<file path="src/rtl/bcd_arb_pkg.sv">
// Shared types and widths for the BCD converter arbiter.
package bcd_arb_pkg;

   typedef enum logic [1:0] {IDLE, CONVERT, HOLD} bcd_arb_state_t;

   localparam int unsigned BIN_W = 4;
   localparam int unsigned BCD_W = 8;

endpackage

</file>
<file path="src/rtl/rr_arbiter.sv">
// Combinational round-robin pick; the search starts just after last_grant.
module rr_arbiter #(
   parameter int unsigned N_REQ = 4,
   parameter int unsigned ID_W  = $clog2(N_REQ)
) (
   input  logic [N_REQ-1:0] req,
   input  logic [ID_W-1:0]  last_grant,
   output logic [N_REQ-1:0] grant,
   output logic [ID_W-1:0]  grant_id,
   output logic             any_req
);

   logic            found;
   logic [ID_W-1:0] idx;

   always_comb begin
      grant    = '0;
      grant_id = '0;
      found    = 1'b0;
      idx      = '0;
      for (int unsigned off = 1; off <= N_REQ; off++) begin
         idx = ID_W'((32'(last_grant) + off) % N_REQ);
         if (!found && req[idx]) begin
            grant[idx] = 1'b1;
            grant_id   = idx;
            found      = 1'b1;
         end
      end
   end

   assign any_req = |req;

endmodule

</file>
<file path="src/rtl/bcd_conv_arbiter.sv">
// Round-robin sequencer sharing one external binary-to-BCD converter among
// N_REQ requesters, returning tagged results over a valid/ready handshake.
module bcd_conv_arbiter
   import bcd_arb_pkg::*;
#(
   parameter int unsigned N_REQ = 4,
   parameter int unsigned ID_W  = $clog2(N_REQ)
) (
   input  logic                   clk,
   input  logic                   rst,
   input  logic [N_REQ-1:0]       req,
   input  logic [BIN_W*N_REQ-1:0] data_in,
   output logic [N_REQ-1:0]       ack,
   output logic [BIN_W-1:0]       conv_bin,
   input  logic [BCD_W-1:0]       conv_bcd,
   output logic                   result_valid,
   input  logic                   result_ready,
   output logic [BCD_W-1:0]       result_bcd,
   output logic [ID_W-1:0]        result_id,
   output logic                   busy
);

   bcd_arb_state_t   state;
   logic [ID_W-1:0]  last_grant;
   logic [ID_W-1:0]  cur_id;
   logic [N_REQ-1:0] grant;
   logic [ID_W-1:0]  grant_id;
   logic             any_req;
   logic [BIN_W-1:0] sel_bin;
   logic             take;

   rr_arbiter #(
      .N_REQ (N_REQ),
      .ID_W  (ID_W)
   ) u_rr_arbiter (
      .req        (req),
      .last_grant (last_grant),
      .grant      (grant),
      .grant_id   (grant_id),
      .any_req    (any_req)
   );

   always_comb begin
      sel_bin = '0;
      for (int unsigned i = 0; i < N_REQ; i++) begin
         if (grant[i]) begin
            sel_bin = data_in[i*BIN_W +: BIN_W];
         end
      end
   end

   // A grant happens from IDLE, or from HOLD in the same cycle the result is accepted.
   assign take = any_req && ((state == IDLE) || ((state == HOLD) && result_ready));
   assign busy = (state != IDLE);

   always_ff @(posedge clk) begin
      if (rst) begin
         state        <= IDLE;
         ack          <= '0;
         conv_bin     <= '0;
         result_valid <= 1'b0;
         result_bcd   <= '0;
         result_id    <= '0;
         cur_id       <= '0;
         last_grant   <= ID_W'(N_REQ - 1);
      end else begin
         ack <= '0;
         if (take) begin
            ack        <= grant;
            conv_bin   <= sel_bin;
            cur_id     <= grant_id;
            last_grant <= grant_id;
         end
         case (state)
            IDLE: begin
               if (any_req) state <= CONVERT;
            end
            CONVERT: begin
               result_bcd   <= conv_bcd;
               result_id    <= cur_id;
               result_valid <= 1'b1;
               state        <= HOLD;
            end
            HOLD: begin
               if (result_ready) begin
                  result_valid <= 1'b0;
                  state        <= any_req ? CONVERT : IDLE;
               end
            end
            default: state <= IDLE;
         endcase
      end
   end

endmodule

</file>
<file path="config.mk">
export PLATFORM = asap7
export DESIGN_NAME = bcd_conv_arbiter
export DESIGN_NICKNAME = d
export VERILOG_FILES = /design/src/rtl/bcd_arb_pkg.sv /design/src/rtl/rr_arbiter.sv /design/src/rtl/bcd_conv_arbiter.sv
export SDC_FILE = /design/constraint.sdc
export NUM_CORES = 1
export LEC_CHECK = 0
export ABC_AREA = 0
export BUFFER_PORTS_ARGS = -buffer_cell BUFx2_ASAP7_75t_R
export CELL_PAD_IN_SITES_DETAIL_PLACEMENT = 1
export CELL_PAD_IN_SITES_GLOBAL_PLACEMENT = 2
export CORE_MARGIN = 1
export CORE_UTILIZATION = 30
export CORNER = BC
export DETAILED_ROUTE_END_ITERATION = 16
export GPL_TIMING_DRIVEN = 0
export HOLD_SLACK_MARGIN = 6.0
export PLACE_DENSITY = 0.86
export REMOVE_ABC_BUFFERS = 1
export SKIP_CTS_REPAIR_TIMING = 1
export SLEW_MARGIN = 25
export SYNTH_ARGS = -nofsm -noshare
export SYNTH_HDL_FRONTEND = slang
export SYNTH_SLANG_ARGS = --single-unit
export TNS_END_PERCENT = 1
</file>
<file path="constraint.sdc">
# times in ps, capacitances in fF
create_clock -name clk -period 253 [get_ports clk]
set_clock_uncertainty 10 [all_clocks]
set_input_delay 50.6 -clock clk [delete_from_list [all_inputs] [get_ports clk]]
set_output_delay 50.6 -clock clk [all_outputs]
set_load 5 [all_outputs]
</file>
==> reports/metrics.csv, run 1 <==
stage,metric,value,unit
route,drt_iter0_drc,28,
critical_path,crit_cells,2,
placement,portBuffers,50,
cts,clkTransAtPathRegs,35,ps
die,initial_core_util,30.8,%
grt,grt_pass1_wl,644,um
timing,fin_crit,214,ps
logic_synthesis,yosys_warnings,1,
cts,cts_sinks,25,
timing,rsz0062_at_grt,no,
critical_path,required,192,ps
die,row_count,28,
critical_path,rrSetupSlack,49,ps
hold_path,hp-start,rst,
critical_path,critPathLaunchType,flip-flop,
die,coreArea,58.0,sq um
timing,fmax,4670,MHz
route,postRouteAntennaNets,0,
grt,grt_util_all_layers,5.15,%
pwr,internal-power,301,uW
pwr,total_power,433,uW
timing,hold_viol,0,
pwr,clock_power_share,27.4,%
critical_path,worstSetupPathType,reg -> out,
placement,gp_congestion,0.481,
grt,grt_overflow,0,
timing,finalMaxSlewViolations,0,
cts,clockBufferDepth,2,
pwr,p_sw_share,30.4,%
critical_path,crit_family,flip-flops,
route,wire_per_inst,1.60,um
logic_synthesis,synthCells,141,
cts,numCtsBuffers,3,
route,routed_wirelength,385,um
critical_path,cp_slowest_stage_delay,75,ps
logic_synthesis,yosysSeqAreaShare,40.8,%
route,vias_per_cell,5.71,
timing,worstMarginPinSlew,84.1,ps
run,drv_cap,0,
logic_synthesis,yosysTopAreaCell,DFFHQNx1,
logic_synthesis,synth_top_cell_area_share,40.8,%
finish,fin_nets,217,
logic_synthesis,yosys_register_bits,25,
critical_path,reg2reg_depth,4,
run_status,status,finished clean,
logic_synthesis,synth.area.top_cells,"DFFHQNx1, OA211x2, AO21x1, INVx1, NAND2x1",
die,fp.dieH,9.72,um
die,die_w,9.72,um
timing,setup_violations,0,
die,die-area,94.5,sq um
timing,tns,0,ps
grt,use_m2,11.5,%
route,vias,1376,
cts,htreeDepth,1,
placement,dp_hpwl,307,um
die,ios,51,
grt,grt_busiest_layer,M2,
pwr,powerDensity,18900,nW/um^2
finish,num_antenna_cells,0,
timing,min_period_over_period,84.7,%
pwr,ir_worst_vdd,4.03,mV
hold_path,hold_path_class,in -> reg,
critical_path,startpoint,state[1],
critical_path,worstPathArrival,154,ps
critical_path,crit_slowest_cell,DFFHQNx1,
critical_path,end_kind,output pin,
logic_synthesis,synth.distinct_cells,23,
route,dr.pass1.iters,2,
cts,cts_tree,done,
logic_synthesis,avgSynthCellArea,0.127,sq um
cts,worstSkewPairLatency,38,ps
pwr,leakage,0.0123,uW
critical_path,crit_path_cell_trace,"NAND2x1, BUFx2",
hold_path,min_delay_path_depth,2,
finish,syn_to_final_growth,28.1,%
critical_path,critical_path_peak_fanout,15,
grt,grt_max_degree,16,
critical_path,reg2reg_from,state[1],
grt,grt_use_m3,9.68,%
route,drcViolationCount,0,
pwr,switching_power,132,uW
pwr,pwr-share-seq,42.9,%
timing,relSlewSlack,73.7,%
critical_path,cp_num_buf_inv,1,
grt,grt_pass1_vias,1386,
finish,drive_above_1_share,45.4,%
logic_synthesis,netlist_area,17.9,sq um
pwr,p_comb_share,29.7,%
grt,grt_use_m4,1.35,%
cts,root_buffer,BUFx2,
==> synth_stat cells <==
| cell | number |
|---|---|
| OR3x1 | 1 |
| DFFHQNx1 | 25 |
| AO221x1 | 4 |
| NOR2x1 | 2 |
| AO21x2 | 1 |
| NOR2x2 | 1 |
| BUFx2 | 6 |
| AOI221x1 | 1 |
| INVx1 | 28 |
| AOI211x1 | 2 |
| INVx2 | 1 |
| AND3x1 | 1 |
| NAND2x1 | 10 |
| OAI21x1 | 1 |
| AOI21x1 | 6 |
| BUFx3 | 2 |
| OR2x2 | 1 |
| AO21x1 | 19 |
| OR4x1 | 1 |
| AO222x2 | 4 |
| OA211x2 | 17 |
| BUFx6f | 2 |
| AND2x2 | 5 |
==> layer usage <==
metal / wire [um] / share of wire, %
M7: 0 / 0
M6: 0 / 0
M5: 26 / 6.8
M4: 23 / 6.0
M3: 176 / 46
M2: 159 / 41
==> through the flow <==
stage | utilization, % | area (sq um) | setup WS [ps] | hold WS [ps] | cells
2_1_floorplan | - | 17.0 | 63.8 | 28.8 | 131
3_3_place_gp | 38.4 | 22.2 | 43.0 | 30.4 | 237
3_5_place_dp | 38.4 | 22.2 | 42.7 | 30.8 | 237
4_1_cts | 39.5 | 22.9 | 37.8 | 13.4 | 241
5_1_grt | 39.5 | 22.9 | 30.9 | 12.8 | 241
6_report | 39.5 | 22.9 | 38.8 | 13.6 | 241
==> power by group through the flow <==
| stage | clock network [uW] | logic (uW) | registers, uW |
|---|---|---|---|
| 3_5_place_dp | 0 | 130 | 191 |
| 6_report | 119 | 129 | 185 |
| 4_1_cts | 120 | 130 | 186 |
| 3_3_place_gp | 0 | 129 | 191 |
| 2_1_floorplan | 0 | 94.5 | 190 |
| 5_1_grt | 124 | 135 | 187 |
==> area by class of cell <==
type	instances	area, sq um
clock buffer	4	0.656
tap	56	1.63
inverter	29	1.28
timing repair buffer	50	3.65
multi-input combinational	77	8.40
sequential	25	7.29
fill	367	35.1
==> cells by family after synthesis <==
kind of cell	after synthesis	synth area share (%)
AO/OA/AOI/OAI	55	35.8
buffers and inverters	39	12.2
flip-flops	25	40.8
AND/OR/NAND/NOR	22	11.2
==> final timing paths <==
kind                                 endpoint
worst max-delay path                     busy
worst max register to register  last_grant[1]
worst min register to register      cur_id[0]
worst min-delay path                 state[1]
==> cell usage in the layout, fill, tap and decap left out, drive strengths merged <==
cell / netlist / routed
AND3: 1 / 1
AO21: 20 / 20
OR3: 1 / 1
AND2: 5 / 5
DFFHQN: 25 / 25
AOI21: 6 / 6
BUF: 10 / 54
INV: 29 / 29
OR2: 1 / 1
AOI221: 1 / 1
OAI21: 1 / 1
AO222: 4 / 4
NAND2: 10 / 10
OR4: 1 / 1
AOI211: 2 / 2
OA211: 17 / 17
AO221: 4 / 4
NOR2: 3 / 3
==> sequential cells by signal, summed over array words and instances, names as in the netlist <==
signal	cells
result_bcd	8
ack	4
conv_bin	4
cur_id	2
last_grant	2
result_id	2
state	2
result_valid	1
Power figures use the tool's default switching activity.
==> inputs of run 2 (changes only) <==
--- a/config.mk
+++ b/config.mk
@@ -5,17 +5,17 @@
 export SDC_FILE = /design/constraint.sdc
 export NUM_CORES = 1
 export LEC_CHECK = 0
-export ABC_AREA = 0
+export ABC_AREA = 1
 export BUFFER_PORTS_ARGS = -buffer_cell BUFx2_ASAP7_75t_R
 export CELL_PAD_IN_SITES_DETAIL_PLACEMENT = 1
 export CELL_PAD_IN_SITES_GLOBAL_PLACEMENT = 2
 export CORE_MARGIN = 1
-export CORE_UTILIZATION = 30
+export CORE_UTILIZATION = 32
 export CORNER = BC
 export DETAILED_ROUTE_END_ITERATION = 16
 export GPL_TIMING_DRIVEN = 0
 export HOLD_SLACK_MARGIN = 6.0
-export PLACE_DENSITY = 0.86
+export PLACE_DENSITY = 0.87
 export REMOVE_ABC_BUFFERS = 1
 export SKIP_CTS_REPAIR_TIMING = 1
 export SLEW_MARGIN = 25
==> constraint.sdc (replaced) <==
# times in ps, capacitances in fF
create_clock -name clk -period 200 [get_ports clk]
set_clock_uncertainty 10 [all_clocks]
set_input_delay 40 -clock clk [delete_from_list [all_inputs] [get_ports clk]]
set_output_delay 40 -clock clk [all_outputs]
set_load 5 [all_outputs]
==> reports/metrics.csv, run 2 <==
stage,metric,value,unit,change
run_status,status,finished with violations,,
run_status,violations,negative setup slack,,
route,drcViolationCount,0,,unchanged
finish,num_antenna_cells,0,,unchanged
logic_synthesis,yosysTopAreaCell,DFFHQNx1,,
critical_path,worstSetupPathType,reg -> reg,,
pwr,total_power,1420,uW,+230%
route,wire_per_inst,1.53,um,-4.2%
timing,hold_viol,0,,unchanged
grt,grt_util_all_layers,5.31,%,+0.15 points
run,drv_cap,0,,unchanged
critical_path,critical_path_peak_fanout,8,,-7
finish,final-seq-area,7.33,sq um,+0.60%
timing,rsz0062_at_grt,yes,,
finish,syn_to_final_growth,29.5,%,
grt,grt_pass1_vias,1817,,+31%
timing,finalMaxSlewViolations,0,,unchanged
die,initial_core_util,33.3,%,+2.5 points
cts,clkTransAtPathRegs,32,ps,-3 ps
finish,top_register,result_bcd,,
logic_synthesis,avgSynthCellArea,0.116,sq um,-8.8%
logic_synthesis,yosys_warnings,1,,unchanged
logic_synthesis,synth-async-reset-ratio,0,%,unchanged
placement,placed_area,28.6,sq um,+29%
timing,relSlewSlack,59.1,%,-15 points
finish,final_common_cell,BUFx2,,
die,die_w,10.6,um,+9.6%
finish,fin_area,31.0,sq um,+35%
cts,worstSkewPairLatency,37,ps,about the same
logic_synthesis,netlist_area,23.9,sq um,+34%
critical_path,critPathLaunchType,flip-flop,,
die,coreArea,71.9,sq um,+24%
route,dr.pass1.iters,3,,+1
cts,root_buffer,BUFx2,,
logic_synthesis,synthCells,207,,+47%
pwr,ir_worst_vdd,7.57,mV,+88%
hold_path,hold_path_class,in -> reg,,
logic_synthesis,yosysSeqAreaShare,30.5,%,-10 points
route,routed_wirelength,505,um,+31%
cts,numCtsBuffers,3,,unchanged
grt,grt_max_degree,22,,+6
route,drt_iter0_drc,41,,+46%
timing,setup_violations,12,,+12
critical_path,startpoint,last_grant[0],,
die,row_count,31,,+11%
hold_path,hp-start,conv_bcd[7],,
timing,fmax,4010,MHz,
pwr,powerDensity,45800,nW/um^2,+140%
route,vias_per_cell,5.42,,-5.2%
die,die-area,113,sq um,+20%
logic_synthesis,synth.distinct_cells,24,,+4.3%
route,vias,1787,,+30%
pwr,leakage,0.0192,uW,+57%
finish,multi_input_area,14.6,sq um,+74%
placement,dp_hpwl,387,um,+26%
logic_synthesis,ys.flop_type,DFFHQNx1,,
grt,grt_pass1_wl,794,um,+23%
logic_synthesis,synthMostInstantiatedCell,NAND2x1,,
placement,gp_congestion,0.513,,+6.6%
placement,portBuffers,50,,unchanged
timing,tns,-432,ps,-432 ps
cts,clockBufferDepth,2,,unchanged
finish,largest_register_ff_count,8,,unchanged
critical_path,required,221,ps,+28 ps
finish,top_regs,"result_bcd x8, ack x4, conv_bin x4",,
finish,fillers,508,,+38%
route,postRouteAntennaNets,0,,unchanged
timing,worstMarginPinSlew,131,ps,+46.7 ps
die,ios,51,,unchanged
finish,fin_nets,300,,+38%
die,fp.dieH,10.6,um,+9.6%
finish,mostFrequentLayoutCells,"BUFx2, NAND2x1, INVx1, DFFHQNx1, NOR2x1",,
critical_path,end_kind,flip-flop,,
critical_path,reg2reg_from,last_grant[0],,
cts,cts_sinks,25,,unchanged
logic_synthesis,synth_top_cell_area_share,30.5,%,-10 points
critical_path,worstPathArrival,270,ps,+116 ps
logic_synthesis,synth_top_cells_by_count,"NAND2x1, INVx1, DFFHQNx1",,
cts,htreeDepth,1,,unchanged
grt,grt_overflow,0,,unchanged
timing,fin_crit,249,ps,
logic_synthesis,yosys_register_bits,25,,unchanged
cts,cts_tree,done,,
timing,setup_ws,-49.2,ps,-88.0 ps
logic_synthesis,synth.area.top_cells,"DFFHQNx1, NAND2x1, AOI21x1, NOR2x1, OA211x2",,
finish,drive_above_1_share,44.4,%,-1.0 points
timing,min_period_over_period,125,%,
-- run 2: per-layer routing --
| metal | vias to the layer above | GRT usage (%) | wire, um |
|---|---|---|---|
| M5 | 0 | 2.40 | 31 |
| M3 | 69 | 10.5 | 242 |
| M6 | 0 | 0 | 0 |
| M1 | 781 | - | - |
| M7 | - | 0 | 0 |
| M4 | 31 | 1.08 | 32 |
| M2 | 906 | 11.8 | 198 |
-- run 2: final timing paths --
check | to | slack [ps] | cells after the start
worst max-delay path | conv_bin[2] | -49 | 12
worst min-delay path | result_bcd[7] | 10 | 2
worst max register to register | conv_bin[2] | -49 | 12
worst min register to register | conv_bin[0] | 37 | 2
-- run 2: cell type report --
cell class | count | area share, %
clock buffer | 4 | 1.46
inverter | 33 | 4.89
multi-input combinational | 141 | 47.1
sequential | 25 | 23.6
tap | 62 | 5.83
timing repair buffer | 65 | 17.1
-- run 2: power by group --
group	total [uW]	internal, uW	switching, uW
Combinational	985	420	566
Clock	113	54.6	58.2
Sequential	321	281	39.6
-- run 2: stage by stage --
stage | util, % | setup slack [ps] | instances | hold WS (ps)
after floorplan | - | -73.6 | 199 | 24.7
after global placement | 39.8 | -97.7 | 311 | 35.2
after detailed placement | 39.8 | -98.7 | 311 | 35.4
after CTS | 40.4 | -97.8 | 315 | 4.49
after global routing | 43.2 | -60.1 | 330 | 9.42
final | 43.2 | -49.2 | 330 | 10.3
-- run 2: critical path, cell delays in order (launching register included) --
cell and delay [ps]:
DFFHQNx3 56, BUFx12f 18, BUFx12f 15, AND2x4 15, OAI21x1 12, NAND2x2 11, NOR2x2 21, NAND2x2 12
AOI21x1 24, OAI21x1 12, NAND2x1 10, NOR2x1 9, AOI21x1 9
-- run 2: logic make-up after synthesis --
group | after synthesis | share of synthesized area, %
xor gates and xnor gates | 2 | 1.40
buffers and inverters | 41 | 9.62
DFF | 25 | 30.5
AOI/OAI and AO/OA | 59 | 27.3
and+or+nand+nor | 80 | 31.2
==> inputs of run 3 (changes only) <==
==> constraint.sdc (replaced) <==
# times in ps, capacitances in fF
create_clock -name clk -period 200 [get_ports clk]
set_clock_uncertainty 10 [all_clocks]
set_input_delay 50 -clock clk [delete_from_list [all_inputs] [get_ports clk]]
set_output_delay 50 -clock clk [all_outputs]
set_load 5 [all_outputs]
==> reports/metrics.csv, run 3 (synthesized netlist as in run 2, its figures left out) <==
stage,metric,value,unit,change
run_status,status,finished with violations,,
run_status,violations,negative setup slack,,
cts,htreeDepth,1,,unchanged
pwr,powerDensity,46200,nW/um^2,+1.0%
timing,finalMaxSlewViolations,0,,unchanged
timing,relSlewSlack,58.9,%,-0.20 points
critical_path,worstSetupPathType,reg -> reg,,
cts,numCtsBuffers,3,,unchanged
placement,preCtsSetupSlack,-98.7,ps,unchanged
run,drv_cap,0,,unchanged
critical_path,crit_cells,12,,unchanged
finish,mostFrequentLayoutCells,"BUFx2, NAND2x1, INVx1, DFFHQNx1, NOR2x1",,
die,ios,51,,unchanged
die,fp.dieH,10.6,um,unchanged
placement,dp.cells,311,,unchanged
timing,fmax,4010,MHz,about the same
placement,dp_hpwl,387,um,unchanged
critical_path,worstPathArrival,270,ps,about the same
grt,grt_pass1_vias,1817,,unchanged
timing,worstMarginPinSlew,131,ps,+0.626 ps
critical_path,crit_family,simple AND/OR/NAND/NOR gates,,
die,row_count,31,,unchanged
timing,hold_viol,0,,unchanged
grt,grt_overflow,0,,unchanged
critical_path,reg2reg_depth,12,,unchanged
finish,stdcell_count,325,,-1.5%
cts,clockBufferDepth,2,,unchanged
die,die_w,10.6,um,unchanged
finish,top_regs,"result_bcd x8, ack x4, conv_bin x4",,
cts,cts_sinks,25,,unchanged
critical_path,crit_path_end,conv_bin[2],,
hold_path,hold_path_class,in -> reg,,
route,drt_iter0_drc,35,,-15%
route,vias,1809,,+1.2%
route,routed_wirelength,503,um,-0.40%
critical_path,crit_path_cell_trace,"BUFx12f, BUFx12f, AND2x4, OAI21x1, NAND2x2, NOR2x2, NAND2x2, AOI21x1, OAI21x1, NAND2x1, NOR2x1, AOI21x1",,
grt,grt_use_m4,1.08,%,unchanged
cts,worstSkewPairLatency,37,ps,about the same
finish,fillers,508,,unchanged
cts,clkTransAtPathRegs,32,ps,about the same
pwr,ir_worst_vdd,7.56,mV,-0.17%
finish,fin_nets,295,,-1.7%
critical_path,critical_path_peak_fanout,8,,unchanged
route,wl_m3,241,um,-0.41%
route,drcViolationCount,0,,unchanged
die,initial_core_util,33.3,%,unchanged
pwr,total_power,1420,uW,-0.18%
timing,hold_ws,14.8,ps,+4.51 ps
timing,fin_crit,249,ps,+0.00300 ps
route,vias_per_cell,5.57,,+2.8%
finish,final_common_cell,BUFx2,,
grt,grt_use_m3,10.5,%,unchanged
die,coreArea,71.9,sq um,unchanged
critical_path,regToRegEndpoint,conv_bin[2],,
die,die-area,113,sq um,unchanged
critical_path,cp_slowest_stage_delay,55,ps,about the same
timing,setup_violations,12,,unchanged
grt,grt_pass1_wl,794,um,unchanged
timing,setup_ws,-49.2,ps,-0.00300 ps
critical_path,critPathLaunchType,flip-flop,,
placement,portBuffers,50,,unchanged
grt,grt_busiest_layer,M2,,
critical_path,cp_num_buf_inv,2,,unchanged
critical_path,startpoint,last_grant[0],,
route,wl_m4,29,um,-9.4%
timing,rsz0062_at_grt,yes,,
critical_path,crit_slowest_cell,DFFHQNx3,,
placement,gp_congestion,0.513,,unchanged
finish,largest_register_ff_count,8,,unchanged
grt,grt_util_all_layers,5.31,%,unchanged
cts,root_buffer,BUFx2,,
finish,num_antenna_cells,0,,unchanged
timing,min_period_over_period,125,%,about the same
critical_path,required,221,ps,about the same
grt,grt_max_degree,22,,unchanged
finish,final-seq-area,7.33,sq um,unchanged
route,wire_per_inst,1.55,um,+1.1%
critical_path,rrSetupSlack,-49,ps,about the same
finish,drive_above_1_share,43.3,%,-1.1 points
grt,use_m2,11.8,%,unchanged
pwr,leakage,0.0190,uW,-1.1%
route,dr.pass1.iters,3,,unchanged
finish,multi_input_area,14.6,sq um,unchanged
route,postRouteAntennaNets,0,,unchanged
cts,cts_tree,done,,
critical_path,reg2reg_from,last_grant[0],,
route,wl_m2,202,um,+2.0%
finish,top_register,result_bcd,,
critical_path,end_kind,flip-flop,,
finish,syn_to_final_growth,28.0,%,
[run 3: cell count changes in the layout (fill, tap and decap cells not counted)]
cell / before / now
BUFx2: 58 / 53
[run 3: power breakdown]
part | internal, uW | switching (uW) | total, uW
Clock | 54.6 | 58.0 | 113
Sequential | 281 | 39.5 | 321
Combinational | 418 | 565 | 983
[run 3: metal layers]
| metal | vias up | share of wire (%) |
|---|---|---|
| M7 | - | 0 |
| M4 | 31 | 5.8 |
| M3 | 67 | 48 |
| M1 | 771 | - |
| M5 | 0 | 5.8 |
| M6 | 0 | 0 |
| M2 | 940 | 40 |
[run 3: worst min path at each step]
stage / cells after the start / startpoint / endpoint
2_1_floorplan: 2 / conv_bin[0] / conv_bin[0]
3_3_place_gp: 2 / conv_bin[2] / conv_bin[2]
3_5_place_dp: 2 / conv_bin[0] / conv_bin[0]
4_1_cts: 2 / rst / cur_id[1]
5_1_grt: 3 / data_in[7] / conv_bin[3]
6_report: 3 / data_in[5] / conv_bin[1]
[run 3: final cells by class]
| type | instances | share of cell area [%] |
|---|---|---|
| flip-flops and latches | 25 | 23.9 |
| inverters | 33 | 4.95 |
| repair buffers | 60 | 16.1 |
| multi-input cells | 141 | 47.7 |
| well taps | 62 | 5.90 |
| clock buffers | 4 | 1.47 |
[run 3: worst min-delay path: stages]
cell	delay, ps
BUFx2	11
AOI21x1	8
AOI21x1	7
[run 3: through the flow]
step | TNS (ps) | utilization [%] | instance area [sq um]
6_report | -432 | 42.6 | 30.6
5_1_grt | -532 | 42.6 | 30.6
4_1_cts | -1011 | 40.4 | 29.0
3_5_place_dp | -1019 | 39.8 | 28.6
3_3_place_gp | -1009 | 39.8 | 28.6
2_1_floorplan | -745 | - | 23.1
